===== config.mk =====
export PLATFORM = ihp-sg13g2
export DESIGN_NAME = cc_branch_ctrl
export DESIGN_NICKNAME = d
export VERILOG_FILES = /design/src/rtl/cc_branch_ctrl.sv
export SDC_FILE = /design/constraint.sdc
export NUM_CORES = 1
export LEC_CHECK = 0
export ABC_CLOCK_PERIOD_IN_PS = 1300
export BUFFER_PORTS_ARGS = -buffer_cell sg13g2_buf_2
export CAP_MARGIN = 0
export CORE_MARGIN = 24
export CORE_UTILIZATION = 34
export CTS_CLUSTER_DIAMETER = 60
export DETAILED_ROUTE_END_ITERATION = 8
export MAX_ROUTING_LAYER = Metal4
export PLACE_DENSITY_LB_ADDON = 0.3
export RECOVER_POWER = 100
export SYNTH_ARGS = -nofsm -noshare
export SYNTH_HDL_FRONTEND = slang
export SYNTH_SLANG_ARGS = --single-unit

===== constraint.sdc =====
create_clock -name clk -period 1.3 [get_ports clk]
set_clock_uncertainty 0.1 [all_clocks]
set_input_delay 0.065 -clock clk [delete_from_list [all_inputs] [get_ports clk]]
set_output_delay 0.065 -clock clk [all_outputs]
set_load 0.02 [all_outputs]

===== src/rtl/cc_branch_ctrl.sv =====
// cc_branch_ctrl
//   Holds the architectural condition codes (ZF/SF/OF) of the Y86-64 core.
//   It resolves jXX/cmovXX conditions in execute and, under always-taken
//   prediction, sequences mispredict recovery: a one-cycle PC redirect and a
//   timed squash of the younger instructions in fetch/decode. It also tracks
//   halt retirement and keeps saturating branch/mispredict statistics.
//
// Ports
//   clk, rst_n          core clock; asynchronous active-low reset
//   e_valid             execute holds a real instruction
//   e_icode, e_ifun     execute instruction code / function
//   alu_zf/sf/of        ALU flags produced this cycle
//   exc_pending         an older instruction has non-AOK status
//   e_valp              fall-through PC of the instruction in execute
//   e_cnd               combinational condition result for execute
//   zf_q, sf_q, of_q    registered condition codes
//   redirect_valid/pc   one-cycle fetch redirect with the corrected PC
//   squash              kill fetch/decode contents this cycle
//   halted              sticky halt indication
//   br_cnt, mp_cnt      saturating conditional-branch / mispredict counts
//
// State table
//   state     | meaning
//   ST_RUN    | normal execution; execute stage may act
//   ST_SQUASH | mispredict recovery; squash held, execute ignored
//   ST_HALT   | halt retired; absorbing until reset
module cc_branch_ctrl #(
  parameter int unsigned SQUASH_CYC = 2,
  parameter int unsigned CNT_W      = 16,
  parameter int unsigned PC_W       = 64
) (
  input  logic            clk,
  input  logic            rst_n,
  input  logic            e_valid,
  input  logic [3:0]      e_icode,
  input  logic [3:0]      e_ifun,
  input  logic            alu_zf,
  input  logic            alu_sf,
  input  logic            alu_of,
  input  logic            exc_pending,
  input  logic [PC_W-1:0] e_valp,
  output logic            e_cnd,
  output logic            zf_q,
  output logic            sf_q,
  output logic            of_q,
  output logic            redirect_valid,
  output logic [PC_W-1:0] redirect_pc,
  output logic            squash,
  output logic            halted,
  output logic [CNT_W-1:0] br_cnt,
  output logic [CNT_W-1:0] mp_cnt
);

  typedef enum logic [1:0] {
    ST_RUN    = 2'd0,
    ST_SQUASH = 2'd1,
    ST_HALT   = 2'd2
  } state_t;

  // The squash timer is loaded with SQUASH_CYC-1 so that terminal count (0)
  // lands on the last squash cycle.
  localparam logic [3:0]       SQ_LOAD = 4'(SQUASH_CYC - 1);
  localparam logic [CNT_W-1:0] CNT_ONE = CNT_W'(1);

  state_t     state, state_nx;
  logic [3:0] sq_tmr;
  logic       act;
  logic       is_halt, is_cmov, is_opq, is_jxx;
  logic       cond;
  logic       mispredict;
  logic       take_halt;
  logic       lt;

  assign lt = sf_q ^ of_q;

  // Condition evaluated from the registered flags only.
  always_comb begin
    cond = 1'b0;
    case (e_ifun)
      4'd0:    cond = 1'b1;
      4'd1:    cond = zf_q | lt;
      4'd2:    cond = lt;
      4'd3:    cond = zf_q;
      4'd4:    cond = ~zf_q;
      4'd5:    cond = ~lt;
      4'd6:    cond = ~zf_q & ~lt;
      default: cond = 1'b0;
    endcase
  end

  assign act        = (state == ST_RUN) && e_valid && !exc_pending;
  assign is_halt    = (e_icode == 4'd0);
  assign is_cmov    = (e_icode == 4'd2);
  assign is_opq     = (e_icode == 4'd6);
  assign is_jxx     = (e_icode == 4'd7);
  assign e_cnd      = act && (is_jxx || is_cmov) && cond;
  // jmp (ifun 0) has cond=1 and so can never mispredict.
  assign mispredict = act && is_jxx && !cond;
  assign take_halt  = act && is_halt;

  always_comb begin
    state_nx = state;
    case (state)
      ST_RUN: begin
        if (take_halt)       state_nx = ST_HALT;
        else if (mispredict) state_nx = ST_SQUASH;
      end
      ST_SQUASH: begin
        if (sq_tmr == 4'd0)  state_nx = ST_RUN;
      end
      ST_HALT:   state_nx = ST_HALT;
      default:   state_nx = ST_RUN;
    endcase
  end

  always_ff @(posedge clk or negedge rst_n) begin
    if (!rst_n) state <= ST_RUN;
    else        state <= state_nx;
  end

  assign squash = (state == ST_SQUASH);
  assign halted = (state == ST_HALT);

  always_ff @(posedge clk or negedge rst_n) begin
    if (!rst_n) begin
      sq_tmr         <= 4'd0;
      redirect_valid <= 1'b0;
      redirect_pc    <= '0;
      zf_q           <= 1'b1;
      sf_q           <= 1'b0;
      of_q           <= 1'b0;
      br_cnt         <= '0;
      mp_cnt         <= '0;
    end else begin
      redirect_valid <= mispredict;
      if (mispredict) begin
        redirect_pc <= e_valp;
        sq_tmr      <= SQ_LOAD;
      end else if (state == ST_SQUASH && sq_tmr != 4'd0) begin
        sq_tmr <= sq_tmr - 4'd1;
      end

      if (act && is_opq) begin
        zf_q <= alu_zf;
        sf_q <= alu_sf;
        of_q <= alu_of;
      end

      if (act && is_jxx && e_ifun != 4'd0 && br_cnt != '1)
        br_cnt <= br_cnt + CNT_ONE;
      if (mispredict && mp_cnt != '1)
        mp_cnt <= mp_cnt + CNT_ONE;
    end
  end

endmodule


===== ihp-sg13g2_excerpts/config.mk =====
# From ihp-sg13g2/config.mk (excerpt)
# The design's config.mk overrides what is set with ?=.
export DONT_USE_CELLS += \
sg13g2_lgcp_1 \
sg13g2_sighold \
sg13g2_slgcp_1 \
sg13g2_dfrbp_2
export MIN_ROUTING_LAYER    ?= Metal2
export MAX_ROUTING_LAYER    ?= Metal5

===== ihp-sg13g2_excerpts/tech.lef =====
# From ihp-sg13g2/lef/sg13g2_tech.lef (excerpt)
LAYER Metal1
  TYPE ROUTING ;
  DIRECTION HORIZONTAL ;
  PITCH 0.42 ;
  WIDTH 0.16 ;
END Metal1
LAYER Metal2
  TYPE ROUTING ;
  DIRECTION VERTICAL ;
  PITCH 0.48 ;
  WIDTH 0.20 ;
END Metal2
LAYER Metal3
  TYPE ROUTING ;
  DIRECTION HORIZONTAL ;
  PITCH 0.42 ;
  WIDTH 0.20 ;
END Metal3
LAYER Metal4
  TYPE ROUTING ;
  DIRECTION VERTICAL ;
  PITCH 0.48 ;
  WIDTH 0.20 ;
END Metal4
LAYER Metal5
  TYPE ROUTING ;
  DIRECTION HORIZONTAL ;
  PITCH 0.42 ;
  WIDTH 0.20 ;
END Metal5
# From ihp-sg13g2/lef/sg13g2_stdcell.lef (excerpt)
SITE CoreSite
  CLASS CORE ;
  SIZE 0.48 BY 3.78 ;
END CoreSite

===== ihp-sg13g2_excerpts/setRC.tcl =====
# From ihp-sg13g2/setRC.tcl (excerpt)
# Resistance in kohm and capacitance in pF, per um of wire. Final timing uses extracted values instead.
set_layer_rc -layer Metal2 -resistance 2.53519E-03 -capacitance 1.69121E-04
set_layer_rc -layer Metal3 -resistance 1.54329E-03 -capacitance 1.82832E-04
set_layer_rc -layer Metal4 -resistance 6.31424E-04 -capacitance 1.66454E-04
set_layer_rc -layer Metal5 -resistance 6.84051E-04 -capacitance 8.57431E-05
set_wire_rc -signal -resistance 2.07259E-03 -capacitance 1.73072E-04
set_wire_rc -clock -resistance 2.48603E-03 -capacitance 1.44812E-04

===== ihp-sg13g2_excerpts/cells.lib =====
/* Excerpt of the cell library that the flow read, with its values unchanged. It holds, for a
   selection of cell families, the type with the most instances after synthesis of run 1. Some cells
   of the worst setup path after layout of run 1 are included. Some of that path's arcs have their
   delay table, in full. Further tables are examples, with their first few index points only. Other
   cells, attributes and tables are omitted. */
/* ihp-sg13g2/lib/sg13g2_stdcell_typ_1p20V_25C.lib */
library (sg13g2_stdcell_typ_1p20V_25C) {
  delay_model : table_lookup;
  capacitive_load_unit (1,pf);
  leakage_power_unit : "1pW";
  time_unit : "1ns";
  voltage_unit : "1V";
  nom_temperature : 25;
  nom_voltage : 1.2;
  operating_conditions (sg13g2_stdcell_typ_1p20V_25C) {
    process : 1;
    temperature : 25;
    voltage : 1.2;
  }
  power_lut_template (POWER_7x7ds1) {
    variable_1 : input_transition_time;
    variable_2 : total_output_net_capacitance;
  }
  lu_table_template (TIMING_DELAY_7x7ds1) {
    variable_1 : input_net_transition;
    variable_2 : total_output_net_capacitance;
  }
  power_lut_template (passive_POWER_7x1ds1) {
    variable_1 : input_transition_time;
  }
  cell (sg13g2_buf_8) {
    area : 23.5872;
    pin (X) {
      direction : "output";
      function : "A";
      timing () {
        related_pin : "A";
        timing_sense : positive_unate;
        timing_type : combinational;
        cell_rise (TIMING_DELAY_7x7ds1) {
          index_1 ("0.0186, 0.0966, 0.174, 0.3294, 0.6408, 1.263, 2.5074");
          index_2 ("0.001, 0.1872, 0.312, 0.5184, 0.864, 1.44, 2.4");
          values ( \
            "0.0558704, 0.128711, 0.172578, 0.244419, 0.365035, 0.565099, 0.898737", \
            "0.0936785, 0.167695, 0.211413, 0.283443, 0.403843, 0.604508, 0.938082", \
            "0.118276, 0.194256, 0.23788, 0.309986, 0.430223, 0.630608, 0.964049", \
            "0.153844, 0.234287, 0.277558, 0.348997, 0.468887, 0.668695, 1.00243", \
            "0.202884, 0.292883, 0.335451, 0.406911, 0.526009, 0.725633, 1.05896", \
            "0.269509, 0.377137, 0.419155, 0.489546, 0.608051, 0.806617, 1.13888", \
            "0.359444, 0.487487, 0.536873, 0.606497, 0.725066, 0.923544, 1.25452" \
          );
        }
      }
    }
    pin (A) {
      direction : "input";
      capacitance : 0.00856578;
    }
  }
  cell (sg13g2_dfrbpq_1) {
    area : 48.9888;
    cell_leakage_power : 510.516;
    pin (Q) {
      direction : "output";
      function : "IQ";
      timing () {
        related_pin : "CLK";
        timing_sense : non_unate;
        timing_type : rising_edge;
        cell_fall (TIMING_DELAY_7x7ds1) {
          index_1 ("0.0186, 0.0966, 0.174, 0.3294, 0.6408, 1.263, 2.5074");
          index_2 ("0.001, 0.0234, 0.039, 0.0648, 0.108, 0.18, 0.3");
          values ( \
            "0.154285, 0.209118, 0.243731, 0.300859, 0.396453, 0.555453, 0.820278", \
            "0.191894, 0.246853, 0.281603, 0.338701, 0.434144, 0.593605, 0.857955", \
            "0.217177, 0.272107, 0.306819, 0.363899, 0.459339, 0.618299, 0.883161", \
            "0.253708, 0.308658, 0.343414, 0.400468, 0.495945, 0.654813, 0.919667", \
            "0.304544, 0.359502, 0.394272, 0.451322, 0.546755, 0.705678, 0.97054", \
            "0.373717, 0.428682, 0.463415, 0.520528, 0.615938, 0.774976, 1.03977", \
            "0.460282, 0.51517, 0.549932, 0.607023, 0.702482, 0.861511, 1.12629" \
          );
        }
      }
    }
    pin (CLK) {
      direction : "input";
      capacitance : 0.00276968;
      internal_power () {
        rise_power (passive_POWER_7x1ds1) {
          index_1 ("0.0186, 0.0966");
          values ( \
            "0.0110468, 0.0106605" \
          );
        }
      }
    }
    pin (D) {
      direction : "input";
      capacitance : 0.00141962;
    }
    pin (RESET_B) {
      direction : "input";
      capacitance : 0.00508666;
    }
    ff (IQ,IQN) {
      clear : "RESET_B'";
      clocked_on : "CLK";
      next_state : "D";
    }
  }
  cell (sg13g2_mux2_1) {
    area : 18.144;
    cell_leakage_power : 246.339;
    pin (X) {
      direction : "output";
      function : "(!S*A0)+(S*A1)";
      internal_power () {
        related_pin : "S";
        rise_power (POWER_7x7ds1) {
          index_1 ("0.0186, 0.0966, 0.174");
          index_2 ("0.001, 0.0234");
          values ( \
            "0.00907677, 0.00945737", \
            "0.00898543, 0.00934673", \
            "0.00895423, 0.00924473" \
          );
        }
      }
    }
    pin (A0) {
      direction : "input";
      capacitance : 0.00278055;
    }
    pin (A1) {
      direction : "input";
      capacitance : 0.00288461;
    }
    pin (S) {
      direction : "input";
      capacitance : 0.00505031;
    }
  }
  cell (sg13g2_nand4_1) {
    area : 10.8864;
    cell_leakage_power : 91.5718;
    pin (Y) {
      direction : "output";
      function : "!(A*B*C*D)";
    }
    pin (A) {
      direction : "input";
      capacitance : 0.00287103;
    }
    pin (B) {
      direction : "input";
      capacitance : 0.00301034;
    }
    pin (C) {
      direction : "input";
      capacitance : 0.00302907;
    }
    pin (D) {
      direction : "input";
      capacitance : 0.00299934;
    }
  }
  cell (sg13g2_nor3_1) {
    area : 9.072;
    cell_leakage_power : 95.0841;
    pin (Y) {
      direction : "output";
      function : "!(A+B+C)";
    }
    pin (A) {
      direction : "input";
      capacitance : 0.00301098;
    }
    pin (B) {
      direction : "input";
      capacitance : 0.00302226;
    }
    pin (C) {
      direction : "input";
      capacitance : 0.00289876;
    }
  }
}

# Use of the excerpt's cells after synthesis of run 1
# cell_type n total_area_um2
set synth_cells_by_type {}
lappend synth_cells_by_type {dfrbpq_1 106 5192.8}
lappend synth_cells_by_type {mux2_1 72 1306.4}
lappend synth_cells_by_type {nand4_1 20 217.7}
lappend synth_cells_by_type {nor3_1 17 154.2}
lappend synth_cells_by_type {{types not in the excerpt (26)} 137 1547.7}
lappend synth_cells_by_type {total 352 8418.8}

# Slew, load and delay along the final worst setup path of run 1
# Extracted parasitics: loads include the wires, and delays are computed at the effective capacitance, not at the whole load.
dict set report layout_launch {
  path_type {flip-flop to output port}
  launch_clk_at_ns 0.2993
}
# cell_type arc edges wire_delay_in_ns in_slew_ns fanout load_pF cell_delay_ns
set layout_arcs {}
lappend layout_arcs {dfrbpq_1 {CLK to Q} {rise to fall} 0.0000 0.0302 3 0.0161 0.1969}
lappend layout_arcs {mux2_1 {S to X} {fall to rise} 0.0001 0.0574 1 0.0041 0.1417}
lappend layout_arcs {nand2b_1 {B to Y} {rise to fall} 0.0000 0.0358 1 0.0052 0.0611}
lappend layout_arcs {a221oi_1 {B2 to Y} {fall to rise} 0.0000 0.0445 2 0.0088 0.1868}
lappend layout_arcs {buf_2 {A to X} {rise to rise} 0.0001 0.1733 2 0.0167 0.1423}
lappend layout_arcs {buf_8 {A to X} {rise to rise} 0.0003 0.0493 2 0.0067 0.0730}
lappend layout_arcs {and4_1 {A to X} {rise to rise} 0.0001 0.0186 1 0.0106 0.1493}
lappend layout_arcs {buf_8 {A to X} {rise to rise} 0.0001 0.0659 1 0.0238 0.0877}
dict set report layout_capture {
  t_arrival_ns 1.3390
  t_required_ns 1.1350
  setup_slack_ns -0.2040
}

==> out/metrics.cfg, run 1 <==
[min_path]
hold_class=in2async

[timing]
fmax_mhz=665
setup_ws_ps=-204
max-slew-margin-rel_pct=88.0
min_period_over_period_pct=116
tightest_slew_ps=300
rsz0062_at_grt=yes
hold_viol=0
fin_crit_ps=1500
setup_viol=82
drv_slew=0
drv_fanout=1

[cts]
clk_latency_ps=300
h-tree-depth=4
cts_buffer_depth=2
cts_root_buf=buf_8
cts_sinks=106
cts_buffers=17
path_clk_slew_ps=30
cts_tree=done

[placement]
place_area_um2=10600
place_inst=602
gp_congestion=0.733
dp_hpwl_um=15700
io_buffer_count=181
place_ws_ps=-129

[worst_setup_path]
reg2regPathDepth=9
crit_path_end_kind=primary output
rr_endpoint=redirect_pc[30]$_DFFE_PN0P_
arrival_ps=1340
r2r-start=zf_q$_DFFE_PN1P_
start_kind=register
critPathMaxFanout=3
required_ps=1130
r2r_slack_ps=-150
critPathKind=reg2out

[global_routing]
antenna_found_initial=0
grt_usage_pct=9.36
grt_pass1_wl_um=31800
grt_pass1_vias=4250
grt_max_degree=17
overflow=0

[floorplanning]
io_pins=182
die_w_um=205
core_area_um2=23700
initial_core_util_pct=35.5
die_area_um2=42200
rows=40
nWellTaps=0
die_h_um=205

[synth]
synth_compound_area_share_pct=1.40
synthCells=352
synth_area_um2=8420
synth_cell_types=30
syn_nets=431
synth_xor_area_share_pct=4.66
yosysSeqAreaShare_pct=61.7
ys_ff_latch=106
yosysWarnings=1
synth_comb_area_leader=multiplexers
synth-simple-area-share_pct=12.3
avgSynthCellArea_um2=23.9
synth.area.mux_share_pct=15.5

[cells_and_area]
postLayoutCellArea_um2=13100
final_cells=717
final_common_cell=buf_1
layout_common_cells=buf_1, dfrbpq_1, buf_2
fillers=1267
nNetsFinal=783
finish.utilization_pct=55.2
drive_gt1_share_pct=21.2
synthToLayoutAreaGrowth_pct=55.6
diodes=0

[status]
status=finished, violations left
violations=max-fanout violations, negative setup slack

[power]
powerDensity_nw_per_um2=742
ir_drop_mv=8.75
power_mw=9.72
p_leak_nw=775

[routing]
dr.pass1.iters=4
routed_wl_um=21100
drcViolationCount=0
drt_iter0_drc=153
routed_via_density=5.40
vias=3874
routedWlPerCell_um=29.5
drt.antenna.violating_nets=0

[run]
drv_cap=0

final cells by class:
cell class	count	area, µm²	area share, %
clock inverters	6	32.7	0.249
multi-input cells	218	2990	22.8
repair buffers	349	3990	30.4
inverters	12	79.8	0.609
flip-flops and latches	106	5200	39.7
clock buffers	26	815	6.22
what timing repair did:
action	4_1_cts	5_1_grt
endpoints found under the setup margin	77	103
endpoints found under the hold margin	68	0
hold buffers	71	0
pin swaps	6	20
gates cloned	0	0
gates resized for setup	28	32
setup buffers	9	4
registers in the layout (all words and copies together), names as in the netlist:
register,count
sf_q,1
zf_q,1
state,2
br_cnt,16
of_q,1
redirect_pc,64
sq_tmr,4
redirect_valid,1
mp_cnt,16
routing by layer:
layer	routed length, µm	up-vias	track usage, %
Metal4	262	0	0.0628
Metal3	8990	36	10.4
Metal1	-	2062	-
Metal2	11900	1776	17.3
Metal5	0	-	-
kinds of logic (layout without fill, tap and decap cells):
family	after synthesis	count (layout)
AOI/OAI and AO/OA	12	12
and+or+nand+nor	107	107
muxes	72	72
buffers and inverters	28	393
DFF	106	106
xor gates and xnor gates	27	27
where the power goes:
part | internal, mW | switching, mW
registers | 5.14 | 0.190
clock network | 1.93 | 0.972
logic | 0.718 | 0.765
critical path: stages (launching register included):
cell and delay (ps):
dfrbpq_1 200, mux2_1 140, nand2b_1 60, a221oi_1 190, buf_2 140, buf_8 70
and4_1 150, buf_8 90
worst max-delay path by stage:
stage,startpoint,endpoint,slack (ps)
after global placement,zf_q$_DFFE_PN1P_,mp_cnt[3]$_DFFE_PN0P_,-80
after floorplan,of_q$_DFFE_PN0P_,redirect_pc[0]$_DFFE_PN0P_,-50
final,zf_q$_DFFE_PN1P_,e_cnd,-200
after detailed placement,zf_q$_DFFE_PN1P_,mp_cnt[6]$_DFFE_PN0P_,-130
after CTS,sf_q$_DFFE_PN0P_,e_cnd,-240
after global routing,sf_q$_DFFE_PN0P_,e_cnd,-330
stage by stage:
stage / setup TNS, ps / hold slack (ps)
2_1_floorplan: -2480 / 46.5
3_3_place_gp: -3160 / 117
3_5_place_dp: -3920 / 126
4_1_cts: -11060 / 39.6
5_1_grt: -18560 / 126
6_report: -8480 / 127
cell usage after synthesis (all sizes together):
cell	number	area share, %
a221oi	1	0.17
or2	4	0.43
dfrbpq	106	62
a21o	1	0.15
and3	2	0.30
nor2	11	0.99
nor3	18	2.0
mux2	72	16
nand3	12	1.3
nor2b	2	0.22
and2	7	0.75
a21oi	5	0.54
or4	3	0.52
nand4	20	2.6
xnor2	14	2.4
inv	12	0.78
nand2	12	1.0
buf	16	3.7
and4	1	0.17
nand2b	5	0.54
xor2	13	2.2
o21ai	5	0.54
nand3b	1	0.15
nor4	9	1.3
Note: power is estimated with default switching activity, not from simulation.
==> inputs of run 2 (changes only) <==
Settings changed: ABC_CLOCK_PERIOD_IN_PS 1300 to 1500, CORE_MARGIN 24 to 22, RECOVER_POWER 100 to not set.
Clock period 1.3 ns to 1.5 ns, I/O delays scaled along.
==> run 2 against run 1 <==
The flow finishes with violations (max-fanout violations). Combinational power is 14% lower. Setup slack better by 290 ps. Sequential share of layout area is 2.7 points higher. Non-clock buffer count is 43 lower. Clock power fell by 17%. Global-route usage shrank 0.27 points. Critical path type unchanged. Largest cell class unchanged.
==> out/metrics.cfg, run 2 (synthesized netlist as in run 1, its figures left out) <==
[global_routing]
antenna_found_initial=0  ; unchanged
grt_pass1_vias=3994  ; -6.0%
grt_pass1_wl_um=29300  ; -8.0%
overflow=0  ; unchanged
grt_max_degree=17  ; unchanged
grt_usage_pct=9.09  ; -0.27 points

[cells_and_area]
final_common_cell=buf_2
synthToLayoutAreaGrowth_pct=45.6
reg.largest.list=redirect_pc x64, br_cnt x16, mp_cnt x16
finish.utilization_pct=50.4  ; -4.8 points
drive_gt1_share_pct=32.6  ; +11 points
layout_common_cells=buf_2, dfrbpq_1, mux2_1
largest-register=redirect_pc
fillers=1308  ; +3.2%
nNetsFinal=740  ; -5.5%
postLayoutCellArea_um2=12300  ; -6.4%
diodes=0  ; unchanged
largest_register_ffs=64  ; unchanged

[timing]
min_period_over_period_pct=94.6
tightest_slew_ps=309  ; +9.23 ps
hold_viol=0  ; unchanged
setup_ws_ps=81.1  ; +285 ps
setup_viol=0  ; -100%
max-slew-margin-rel_pct=87.7  ; -0.37 points
fin_crit_ps=1420
rsz0062_at_grt=yes
drv_slew=0  ; unchanged
drv_fanout=1  ; unchanged
fmax_mhz=705

[cts]
cts_tree=done
cts_buffers=17  ; unchanged
cts_root_buf=buf_8
cts_buffer_depth=2  ; unchanged
cts_sinks=106  ; unchanged
h-tree-depth=4  ; unchanged
clk_latency_ps=300  ; about the same
path_clk_slew_ps=30  ; about the same

[placement]
io_buffer_count=181  ; unchanged
dp_hpwl_um=14900  ; -5.2%
place_area_um2=10200  ; -3.5%
place_ws_ps=13.4  ; +143 ps
gp_congestion=0.692  ; -5.7%

[routing]
drcViolationCount=0  ; unchanged
routed_via_density=5.56  ; +2.9%
routedWlPerCell_um=29.9  ; +1.6%
routed_wl_um=19900  ; -5.7%
drt_iter0_drc=201  ; +31%
dr.pass1.iters=4  ; unchanged
vias=3697  ; -4.6%
drt.antenna.violating_nets=0  ; unchanged

[worst_setup_path]
cp_slowest_stage_delay_ps=190  ; about the same
r2r-start=of_q$_DFFE_PN0P_
worstPathCellList=xor2_1 > a21oi_1 > a221oi_1 > buf_2 > and4_1 > buf_8
critPathKind=reg2out
required_ps=1320  ; +190 ps
startpoint=of_q$_DFFE_PN0P_
critPathMaxFanout=3  ; unchanged
crit_path_end_kind=primary output
start_kind=register
arrival_ps=1240  ; -100 ps
crit_path_top_delay_cell=dfrbpq_1
r2r_slack_ps=90  ; +240 ps

[floorplanning]
io_pins=182  ; unchanged
die_w_um=201  ; -1.9%
core_area_um2=24300  ; +2.5%
die_h_um=201  ; -1.9%
die_area_um2=40500  ; -3.9%
nWellTaps=0  ; unchanged
initial_core_util_pct=34.6  ; -0.87 points
rows=41  ; +2.5%

[min_path]
holdCritStartpoint=e_icode[3]
hold_class=in2reg

[status]
violations=max-fanout violations
status=finished, violations left

[power]
p_leak_nw=865  ; +12%
powerDensity_nw_per_um2=678  ; -8.6%
ir_drop_mv=5.32  ; -39%
power_mw=8.31  ; -14%

[run]
drv_cap=0  ; unchanged

-- run 2: metrics by stage --
stage,instances,hold WS (ps),setup TNS [ps]
after detailed placement,569,137,0
after floorplan,352,56.5,0
final,665,24.0,0
after global routing,665,45.9,-165
after CTS,663,2.45,0
after global placement,569,129,0
-- run 2: repair_timing --
item / 4_1_cts / 5_1_grt
endpoints found under the hold margin: 69 / 0
setup buffers: 0 / 2
resized for setup: 1 / 8
setup endpoints to repair: 3 / 45
hold buffers: 71 / 0
pin swaps: 0 / 5
-- run 2: worst paths after layout --
path	end	cells after the start
max reg2reg	mp_cnt[1]$_DFFE_PN0P_	8
max in group asynchronous	mp_cnt[12]$_DFFE_PN0P_	4
min reg2reg	mp_cnt[3]$_DFFE_PN0P_	1
min	zf_q$_DFFE_PN1P_	4
min in group asynchronous	br_cnt[9]$_DFFE_PN0P_	2
max	e_cnd	6
-- run 2: critical path, delay by kind of cell, from the launching register on --
family | cells | cell delay [ps]
buffers and inverters | 2 | 220
AO/OA/AOI/OAI | 2 | 250
AND/OR/NAND/NOR | 1 | 160
XOR/XNOR | 1 | 140
flip-flops | 1 | 190
-- run 2: per-layer routing --
layer	up-vias	share of wire, %	wire [µm]	global-route usage (%)
Metal4	0	1.9	385	0.0781
Metal3	69	43	8580	9.82
Metal5	-	0	0	-
Metal2	1670	55	10900	17.1
Metal1	1958	-	-	-
-- run 2: cell type report --
class                      count  area (µm²)  share of cell area (%)
timing repair buffer         306        3370                    27.5
clock buffer                  17         749                    6.11
clock inverter                 6        32.7                   0.266
inverter                      12        65.3                   0.533
sequential                   106        5190                    42.4
multi-input combinational    218        2850                    23.3
-- run 2: report_power, final --
part / switching, mW / total [mW] / internal (mW)
sequential: 0.172 / 4.62 / 4.45
combinational: 0.617 / 1.27 / 0.657
clock: 0.808 / 2.42 / 1.61
total: 1.60 / 8.31 / 6.72
